--- src/rtl/arb_pkg.sv ---
// Shared types and helpers for the arbiter requester block: index-width
// derivation, one-hot detection and the grant error-cause encoding.
package arb_pkg;

  localparam int ARB_MAX_N = 1024;
  localparam logic [ARB_MAX_N-1:0] ARB_ONE = {{(ARB_MAX_N-1){1'b0}}, 1'b1};

  typedef enum logic [1:0] {
    ERR_NONE  = 2'd0,
    ERR_MULTI = 2'd1,
    ERR_IDLE  = 2'd2
  } err_cause_e;

  function automatic int idx_w(input int n);
    return (n <= 1) ? 1 : $clog2(n);
  endfunction

  // Caller zero-extends its vector to ARB_MAX_N bits.
  function automatic logic is_onehot(input logic [ARB_MAX_N-1:0] v);
    logic [ARB_MAX_N-1:0] v_m1;
    v_m1 = v - ARB_ONE;
    return (v != '0) && ((v & v_m1) == '0);
  endfunction

endpackage

--- src/rtl/arb_req_source_chk.sv ---
// Invariant checks for arb_req_source; observes ports only.
module arb_req_source_chk #(
  parameter int N = 32
) (
  input logic         clk,
  input logic         reset,
  input logic [N-1:0] req_o,
  input logic [N-1:0] full_o,
  input logic         ovf_o,
  input logic         clr_i
);

  a_full_implies_req: assert property (@(posedge clk) disable iff (!reset)
    ((full_o & ~req_o) == '0));

  a_ovf_sticky: assert property (@(posedge clk) disable iff (!reset)
    (ovf_o && !clr_i) |=> ovf_o);

endmodule

--- src/rtl/onehot_to_bin.sv ---
// One-hot to binary index encoder, purely combinational.
// A zero input encodes to index 0.
module onehot_to_bin
  import arb_pkg::*;
#(
  parameter int N = 32,
  localparam int IDX_W = idx_w(N)
) (
  input  logic [N-1:0]     oh_i,
  output logic [IDX_W-1:0] bin_o
);

  // OR together the indices of all set bits.
  always_comb begin
    bin_o = '0;
    for (int k = 0; k < N; k++) begin
      if (oh_i[k]) begin
        bin_o = bin_o | IDX_W'(k);
      end else begin
        bin_o = bin_o;
      end
    end
  end

endmodule

--- src/rtl/arb_req_source.sv ---
// Requester side of a single-cycle arbiter: saturating per-client pending
// counters, grant consumption and protocol checks. Optional grant statistics
// counter is enabled with ARB_REQ_SOURCE_STATS_EN.
module arb_req_source
  import arb_pkg::*;
#(
  parameter int N = 32,
  parameter int CNT_W = 4,
  localparam int IDX_W = idx_w(N)
) (
  input  logic             clk,
  input  logic             reset,
  input  logic [N-1:0]     push_i,
  input  logic             clr_i,
  output logic [N-1:0]     req_o,
  input  logic [N-1:0]     gnt_i,
  output logic             gnt_valid_o,
  output logic [IDX_W-1:0] gnt_idx_o,
  output logic [N-1:0]     full_o,
  output logic             ovf_o,
`ifdef ARB_REQ_SOURCE_STATS_EN
  output logic [15:0]      gnt_cnt_o,
`endif
  output logic             err_o
);

  localparam logic [CNT_W-1:0] CNT_MAX = {CNT_W{1'b1}};
  localparam logic [CNT_W-1:0] CNT_ONE = CNT_W'(1);

  logic [CNT_W-1:0]     cnt_q [N];
  logic [CNT_W-1:0]     cnt_d [N];
  logic                 gnt_valid_q, gnt_valid_d;
  logic [IDX_W-1:0]     gnt_idx_q, gnt_idx_d;
  logic                 ovf_q, ovf_d;
  logic                 err_q, err_d;
`ifdef ARB_REQ_SOURCE_STATS_EN
  logic [15:0]          gnt_cnt_q, gnt_cnt_d;
`endif

  logic [ARB_MAX_N-1:0] gnt_ext_s;
  logic                 gnt_onehot_s;
  logic                 legal_s;
  logic                 err_evt_s;
  logic                 ovf_evt_s;
  logic [N-1:0]         dec_s;
  logic [IDX_W-1:0]     gnt_bin_s;

  // Status decode straight from the counter registers.
  always_comb begin
    req_o  = '0;
    full_o = '0;
    for (int k = 0; k < N; k++) begin
      req_o[k]  = (cnt_q[k] != '0);
      full_o[k] = (cnt_q[k] == CNT_MAX);
    end
  end

  onehot_to_bin #(.N(N)) u_enc (
    .oh_i  (gnt_i),
    .bin_o (gnt_bin_s)
  );

  // Classify the incoming grant; only a one-hot grant to a requester counts.
  always_comb begin
    gnt_ext_s        = '0;
    gnt_ext_s[N-1:0] = gnt_i;
    gnt_onehot_s     = is_onehot(gnt_ext_s);
    legal_s          = gnt_onehot_s && ((gnt_i & req_o) != '0);
    err_evt_s        = (gnt_i != '0) && !legal_s;
    if (legal_s) begin
      dec_s = gnt_i;
    end else begin
      dec_s = '0;
    end
  end

  // Saturating counter update; a same-cycle decrement makes room for a push.
  always_comb begin
    ovf_evt_s = 1'b0;
    for (int k = 0; k < N; k++) begin
      cnt_d[k] = cnt_q[k];
      if (push_i[k] && !dec_s[k]) begin
        if (cnt_q[k] == CNT_MAX) begin
          ovf_evt_s = 1'b1;
        end else begin
          cnt_d[k] = cnt_q[k] + CNT_ONE;
        end
      end else if (dec_s[k] && !push_i[k]) begin
        cnt_d[k] = cnt_q[k] - CNT_ONE;
      end else begin
        cnt_d[k] = cnt_q[k];
      end
    end
  end

  // Grant report and sticky flags; a new event beats a clear.
  always_comb begin
    gnt_valid_d = legal_s;
    if (legal_s) begin
      gnt_idx_d = gnt_bin_s;
    end else begin
      gnt_idx_d = gnt_idx_q;
    end
    ovf_d = ovf_evt_s | (ovf_q & ~clr_i);
    err_d = err_evt_s | (err_q & ~clr_i);
`ifdef ARB_REQ_SOURCE_STATS_EN
    if (legal_s) begin
      gnt_cnt_d = gnt_cnt_q + 16'd1;
    end else begin
      gnt_cnt_d = gnt_cnt_q;
    end
`endif
  end

  // State registers with synchronous active-low reset.
  always_ff @(posedge clk) begin
    if (!reset) begin
      for (int k = 0; k < N; k++) begin
        cnt_q[k] <= '0;
      end
      gnt_valid_q <= 1'b0;
      gnt_idx_q   <= '0;
      ovf_q       <= 1'b0;
      err_q       <= 1'b0;
`ifdef ARB_REQ_SOURCE_STATS_EN
      gnt_cnt_q   <= 16'd0;
`endif
    end else begin
      for (int k = 0; k < N; k++) begin
        cnt_q[k] <= cnt_d[k];
      end
      gnt_valid_q <= gnt_valid_d;
      gnt_idx_q   <= gnt_idx_d;
      ovf_q       <= ovf_d;
      err_q       <= err_d;
`ifdef ARB_REQ_SOURCE_STATS_EN
      gnt_cnt_q   <= gnt_cnt_d;
`endif
    end
  end

  assign gnt_valid_o = gnt_valid_q;
  assign gnt_idx_o   = gnt_idx_q;
  assign ovf_o       = ovf_q;
  assign err_o       = err_q;
`ifdef ARB_REQ_SOURCE_STATS_EN
  assign gnt_cnt_o   = gnt_cnt_q;
`endif

  arb_req_source_chk #(.N(N)) u_chk (
    .clk    (clk),
    .reset  (reset),
    .req_o  (req_o),
    .full_o (full_o),
    .ovf_o  (ovf_o),
    .clr_i  (clr_i)
  );

endmodule

--- config.mk ---
export PLATFORM = asap7
export DESIGN_NAME = arb_req_source
export DESIGN_NICKNAME = d
export VERILOG_FILES = /design/src/rtl/arb_pkg.sv /design/src/rtl/arb_req_source_chk.sv /design/src/rtl/onehot_to_bin.sv /design/src/rtl/arb_req_source.sv
export SDC_FILE = /design/constraint.sdc
export NUM_CORES = 1
export LEC_CHECK = 0
export ABC_AREA = 1
export BUFFER_PORTS_ARGS = -buffer_cell BUFx2_ASAP7_75t_R
export CORE_UTILIZATION = 35
export CORNER = TC
export CTS_CLUSTER_DIAMETER = 5
export DETAILED_ROUTE_END_ITERATION = 10
export GPL_TIMING_DRIVEN = 1
export PLACE_DENSITY = 0.63
export SYNTH_ARGS = -nofsm -noshare
export SYNTH_HDL_FRONTEND = slang
export SYNTH_SLANG_ARGS = --single-unit
--- constraint.sdc ---
# times in ps, capacitances in fF
create_clock -name clk -period 1450 [get_ports clk]
set_input_delay 145 -clock clk [delete_from_list [all_inputs] [get_ports clk]]
set_output_delay 145 -clock clk [all_outputs]
set_load 1 [all_outputs]
==> flow_summary.toml, run 1 <==
[outcome]
status = "finished, final reports clean"

[placement]
place_ws_ps = 640.3
dp_hpwl_um = 3044
portBuffers = 138
place_congestion = 0.6252
placed_cell_area_um2 = 171.6

[critical_path]
critPathLaunchType = "input port"
path_max_fanout = 51
cp-end-kind = "flip-flop"
r2r_start = "cnt_q[0][60]$_SDFFE_PN0P_"
reg2reg_setup_slack_ps = 798
cp-startpoint = "gnt_i[5]"
crit_type = "input port to flip-flop"
crit_arrival_ps = 793
cp.required_ps = 1509
reg2regPathDepth = 21

[power]
max-vdd-ir-drop_v = 0.001181
report.power.total_mw = 0.4115
power_switching_mw = 0.1268
internal_power_mw = 0.2845
cellLeakagePower_nw = 140.2
p_per_area_nw_per_um2 = 2292
p_sw_share_pct = 30.82
pwr-share-clk_pct = 40.2
power_frac_seq_pct = 34.1
comb_power_share_pct = 25.7

[final_layout]
fillers = 2257
antenna_cells = 0
areaGrowthSynthToFinish_pct = 10.33
seq_area_um2 = 39.66
design_area_um2 = 179.5
drive_above_1_share_pct = 25.70
multiInputGateArea_um2 = 104.2
final_nets = 1682

[timing]
period_share_pct = 50.68
maxSlewViolCount = 0
setup_tns_ps = 0
fmax_mhz = 1361
tightest_slew_ps = 242.5
fin_crit_ps = 734.9
hold_viol = 0
max_slew_margin_pct = 24.23
setup_ws_ps = 715.1
setup_viol = 0
hold_ws_ps = 57.62
finClkSkew_ps = 8.299
rsz0062_at_grt = "false"

[clock_tree]
path_clk_slew_ps = 13
postCtsSetupBuffers = 0
post_cts_resized = 0
clk_latency_ps = 81
tritoncts = "done"
cts_sinks = 136
root_buffer = "BUFx8"
clk_path_buf_depth = 2
cts_made_buffers = 17
cts-hold-fix-buffers = 0
h-tree-depth = 4

[global_routing]
grt_pass1_wl_um = 5787
groute.usage.overall_pct = 8.172
grt_pass1_vias = 11322
grt_max_degree = 61
overflow = 0

[drt]
wl_m3_um = 1697
wl_um = 3691
via_per_inst = 6.958
dr.pass1.iters = 4
routedWlPerCell_um = 2.143
drtIter0Drc = 212
drt-m2-wl_um = 1470
antenna_left = 0
via_count = 11981
route.detailed.drc = 0
wl_m4_um = 374

[yosys]
netlist_area_um2 = 162.7
syn-num-nets = 1596
synth_warnings = 1
synth_seq_cells = 136
postSynthCellCount = 1465
yosys.cell_types.count = 35
postSynthAreaPerCell_um2 = 0.1111
yosysSeqAreaShare_pct = 24.37

[die]
die_h_um = 23.56
placementRows = 79
ios = 139
start_util_pct = 35.50
core-area_um2 = 458.4
die_area_um2 = 555.2
die_w_um = 23.56

[min_path]
hp-start = "cnt_q[1][21]$_SDFFE_PN0P_"
hp-class = "flip-flop to flip-flop"
hold_depth = 1

[run]
maxCapViolCount = 0
[synthesized netlist by cell type, drive strengths merged]
cell type / number / area [um^2]
MAJ: 2 / 0.2624
AOI22: 1 / 0.1458
AND4: 30 / 3.062
AOI21: 51 / 5.949
OR3: 57 / 4.986
OAI21: 90 / 10.50
OR5: 4 / 0.4666
NOR2: 111 / 10.00
AND2: 34 / 3.383
DFFHQN: 136 / 39.66
OAI22: 5 / 0.7290
BUF: 73 / 5.992
AO21: 40 / 3.499
AND3: 30 / 2.639
OA21: 146 / 14.90
FA: 64 / 13.06
NOR3: 3 / 0.4811
OA211: 10 / 1.166
XOR2: 4 / 0.6415
AOI211: 3 / 0.5249
XNOR2: 2 / 0.3208
OR4: 17 / 1.735
NAND3: 36 / 5.774
NAND2: 215 / 19.04
INV: 290 / 12.84
OR2: 11 / 0.9623
[final cells by class]
class                           instances  share of cell area [%]
Multi-Input combinational cell        966                   58.06
Clock buffer                           26                   4.150
Inverter                              290                   7.154
Sequential cell                       136                   22.09
Tap cell                              158                   2.566
Timing Repair Buffer                  140                   5.709
Clock inverter                          6                  0.2761
[path summary, 6_finish.rpt]
path / to
worst min register to register: cnt_q[1][21]$_SDFFE_PN0P_
worst max-delay path: cnt_q[0][3]$_SDFFE_PN0P_
worst max register to register: cnt_q[0][3]$_SDFFE_PN0P_
worst min-delay path: cnt_q[1][21]$_SDFFE_PN0P_
[layout by cell type, fill, tap and decap left out, types with 4 or more instances in the layout]
cell type / instances
AND2x2: 27
AND2x4: 7
AND3x1: 29
AND4x1: 30
AO21x1: 40
AOI21x1: 51
BUFx16f: 16
BUFx2: 138
DFFHQNx1: 136
FAx1: 64
INVx1: 279
INVx2: 11
INVx3: 4
NAND2x1: 211
NAND2x2: 4
NAND3x1: 36
NOR2x1: 106
NOR2x2: 5
OA211x2: 10
OA21x2: 146
OAI21x1: 90
OAI22x1: 5
OR2x2: 11
OR3x1: 57
OR4x1: 17
OR5x1: 4
XOR2x2: 4
[critical path: stages]
cell,delay (ps)
BUFx2,31
NOR2x1,27
NAND2x1,31
NOR2x2,33
NAND2x2,30
NOR2x1,16
AOI21x1,19
NOR2x1,17
NAND2x1,19
NOR2x2,43
NAND2x2,112
INVx2,48
AOI21x1,29
INVx2,23
FAx1,27
INVx1,18
FAx1,23
INVx1,21
OAI21x1,13
OAI21x1,16
AND2x2,23
NOR2x1,10
[power by group through the flow]
stage | Clock (mW) | Sequential, mW | Combinational, mW
after global placement | 0 | 0.143 | 0.105
after detailed placement | 0 | 0.143 | 0.106
after floorplan | 0 | 0.142 | 0.0880
after CTS | 0.167 | 0.140 | 0.106
after global routing | 0.172 | 0.141 | 0.112
final | 0.165 | 0.140 | 0.106
[kinds of logic after synthesis]
family / after synthesis / synth area share, %
and+or+nand+nor: 548 / 32.28
xor gates and xnor gates: 6 / 0.5913
buffers and inverters: 363 / 11.58
DFF: 136 / 24.37
AOI/OAI and AO/OA: 346 / 22.99
adders and majority gates: 66 / 8.189
[stage by stage]
stage,cells,util [%]
after global placement,1690,37.43
final,1722,39.16
after global routing,1722,39.16
after floorplan,1465,-
after detailed placement,1690,37.43
after CTS,1722,39.16
[routing by layer]
metal  GRT usage [%]  share of wire (%)  vias up
M4             2.835                 10      100
M5             2.515                4.0        2
M1                 -                  -     4686
M6                 0                  0        0
M7                 0                  0        -
M2             19.30                 40     6549
M3             15.48                 46      644
[flip-flops by register name (all words and copies together) (netlist names)]
register,flops
gnt_valid_o,1
gnt_idx_o,5
err_o,1
ovf_o,1
cnt_q,128
No activity file was read; power rests on OpenSTA's default activity.
==> inputs of run 2 (changes only) <==
- ABC_AREA: 1 -> 0
- PLACE_DENSITY: 0.63 -> 0.65
- clock period: 1450 -> 650 ps (I/O delays scaled with it)
==> run 2 against run 1 <==
- critical path depth decreased by 6
- combinational power increased by 120%
- die area decreased by 11%
- routed wire length decreased by 4.5%
- synthesized area decreased by 12%
- non-clock buffer count increased by 31
- largest power group is now registers
- worst setup slack got worse by 630 ps
- cell count decreased by 14%
==> flow_summary.toml, run 2 <==
[power]
comb_power_share_pct = 27.2
power_frac_seq_pct = 37.7
max-vdd-ir-drop_v = 0.001520
cellLeakagePower_nw = 132.4
p_per_area_nw_per_um2 = 5218
power_switching_mw = 0.2498
p_sw_share_pct = 29.38
pwr-share-clk_pct = 35.1
internal_power_mw = 0.6005

[critical_path]
slowest_stage = "OR5x1"
cp.required_ps = 723
max_stage_delay_ps = 74
path_cells = "BUFx2 > OR4x1 > OR4x2 > AO22x1 > OR4x1 > OR5x1 > OR5x1 > NAND2x1 > FAx1 > INVx1 > FAx1 > INVx1 > AND4x1 > OR2x2 > XNOR2x2 > AND2x2"
crit_arrival_ps = 633
path_max_fanout = 10
cp-end-kind = "flip-flop"
critPathLaunchType = "input port"
crit_type = "input port to flip-flop"

[placement]
place_congestion = 0.6073
dp_hpwl_um = 2822
portBuffers = 138
placed_cell_area_um2 = 156.8

[yosys]
postSynthCellCount = 1171
synth_warnings = 1
synth_seq_cells = 136
synth_common_cells = "INVx1, DFFHQNx1, AND2x2, NAND2x1, OA211x2"
yosysSeqAreaShare_pct = 27.77
synth.top_cell.area_share_pct = 27.77
yosysMostFrequentCell = "INVx1"
synthFlopType = "DFFHQNx1"
synth_top_area_cell = "DFFHQNx1"
netlist_area_um2 = 142.8
postSynthAreaPerCell_um2 = 0.1219
yosys.cell_types.count = 32
ys_top_cells_by_area = "DFFHQNx1, FAx1, INVx1, AND2x2, OA211x2"
async_flop_share_pct = 0
syn-num-nets = 1302

[final_layout]
top_register = "cnt_q"
final_nets = 1447
final_common_cell = "INVx1"
seq_area_um2 = 39.66
drive_above_1_share_pct = 39.58
areaGrowthSynthToFinish_pct = 14.14
layout_common_cells = "INVx1, BUFx2, DFFHQNx1, AND2x2, NAND2x1"
largest_reg_flops = 128
design_area_um2 = 163.0
multiInputGateArea_um2 = 90.54
antenna_cells = 0
fillers = 1947

[drt]
route.detailed.drc = 0
via_count = 11202
dr.pass1.iters = 4
wl_um = 3524
drtIter0Drc = 215
antenna_left = 0
via_per_inst = 7.584
routedWlPerCell_um = 2.386

[timing]
finClkSkew_ps = 13.44
period_share_pct = 86.24
fmax_mhz = 1784
hold_ws_ps = 26.41
setup_viol = 0
max_slew_margin_pct = 13.74
tightest_slew_ps = 276.0
rsz0062_at_grt = "false"
maxSlewViolCount = 0
setup_tns_ps = 0
fin_crit_ps = 560.6
hold_viol = 0

[die]
ios = 139
placementRows = 74
die_area_um2 = 492.8
core-area_um2 = 402.4
start_util_pct = 35.48
die_h_um = 22.20
die_w_um = 22.20

[clock_tree]
path_clk_slew_ps = 16
cts-hold-fix-buffers = 0
h-tree-depth = 4
tritoncts = "done"
cts_sinks = 136
postCtsSetupBuffers = 0
clk_path_buf_depth = 2
post_cts_resized = 0
root_buffer = "BUFx4"
clk_latency_ps = 94
cts_made_buffers = 17

[min_path]
hp-class = "input port to flip-flop"

[global_routing]
grt_max_degree = 70
groute.usage.overall_pct = 8.634
grt_pass1_vias = 10006
grt_pass1_wl_um = 5263
overflow = 0

[run]
maxCapViolCount = 0

[outcome]
status = "finished, final reports clean"
-- run 2: changes by cell type after synthesis, moves of 32 or more --
| cell | change |
|---|---|
| OA211x2 | +60 |
| AOI21x1 | -36 |
| XNOR2x2 | +33 |
| INVx1 | -69 |
| NOR2x1 | -80 |
| OR4x1 | +43 |
| OAI21x1 | -85 |
| NAND2x1 | -132 |
| OA21x2 | -96 |
| OR3x1 | -32 |
| AND2x2 | +69 |
-- run 2: kinds of logic after synthesis --
family | count (synthesis) | share of synthesized area (%)
fa+ha+maj | 66 | 9.332
xor+xnor | 61 | 6.851
buf+inv | 255 | 8.822
compound gates | 227 | 18.63
flops | 136 | 27.77
simple gates | 426 | 28.59
-- run 2: metal layers --
| layer | up-vias | wire length (um) | global-route usage [%] |
|---|---|---|---|
| M6 | 0 | 0 | 0 |
| M2 | 6206 | 1332 | 19.94 |
| M4 | 123 | 375 | 2.858 |
| M3 | 710 | 1665 | 16.75 |
| M7 | - | 0 | 0 |
| M5 | 0 | 151 | 2.696 |
| M1 | 4163 | - | - |
-- run 2: worst max-delay path: cells and delay by family --
family,cells,cell delay (ps)
xor gates and xnor gates,1,34
and+or+nand+nor,9,391
AOI/OAI and AO/OA,1,36
adders and majority gates,2,49
buffers and inverters,3,55
-- run 2: worst paths after layout --
check,start,endpoint,slack [ps],cells past startpoint
worst max-delay path,gnt_i[14],cnt_q[1][23]$_SDFFE_PN0P_,89,16
worst min-delay path,clr_i,err_o$_SDFF_PN0_,26,4
worst max register to register,cnt_q[0][21]$_SDFFE_PN0P_,cnt_q[0][39]$_SDFFE_PN0P_,91,14
worst min register to register,cnt_q[1][47]$_SDFFE_PN0P_,cnt_q[1][47]$_SDFFE_PN0P_,80,2
-- run 2: stage by stage --
stage          utilization, %  instances  power (mW)  worst slack (ps)
3_5_place_dp            38.95       1445      0.5591             5.295
6_report                40.50       1477      0.8504             89.44
2_1_floorplan               -       1171      0.5089             16.57
5_1_grt                 40.50       1477      0.8744             70.96
3_3_place_gp            38.95       1445      0.5573             9.918
4_1_cts                 40.50       1477      0.8535             95.24
-- run 2: area by class of cell --
cell class	count	share of cell area, %
repair buffers	171	8.015
clock inverters	5	0.2594
well taps	148	2.648
inverters	210	5.636
clock buffers	27	3.560
multi-input cells	780	55.55
flip-flops and latches	136	24.33
-- run 2: power groups by stage --
stage / logic [mW] / clock network, mW / registers (mW)
2_1_floorplan: 0.184 / 0 / 0.325
3_3_place_gp: 0.229 / 0 / 0.328
3_5_place_dp: 0.231 / 0 / 0.328
4_1_cts: 0.232 / 0.301 / 0.321
5_1_grt: 0.243 / 0.309 / 0.323
6_report: 0.231 / 0.298 / 0.321
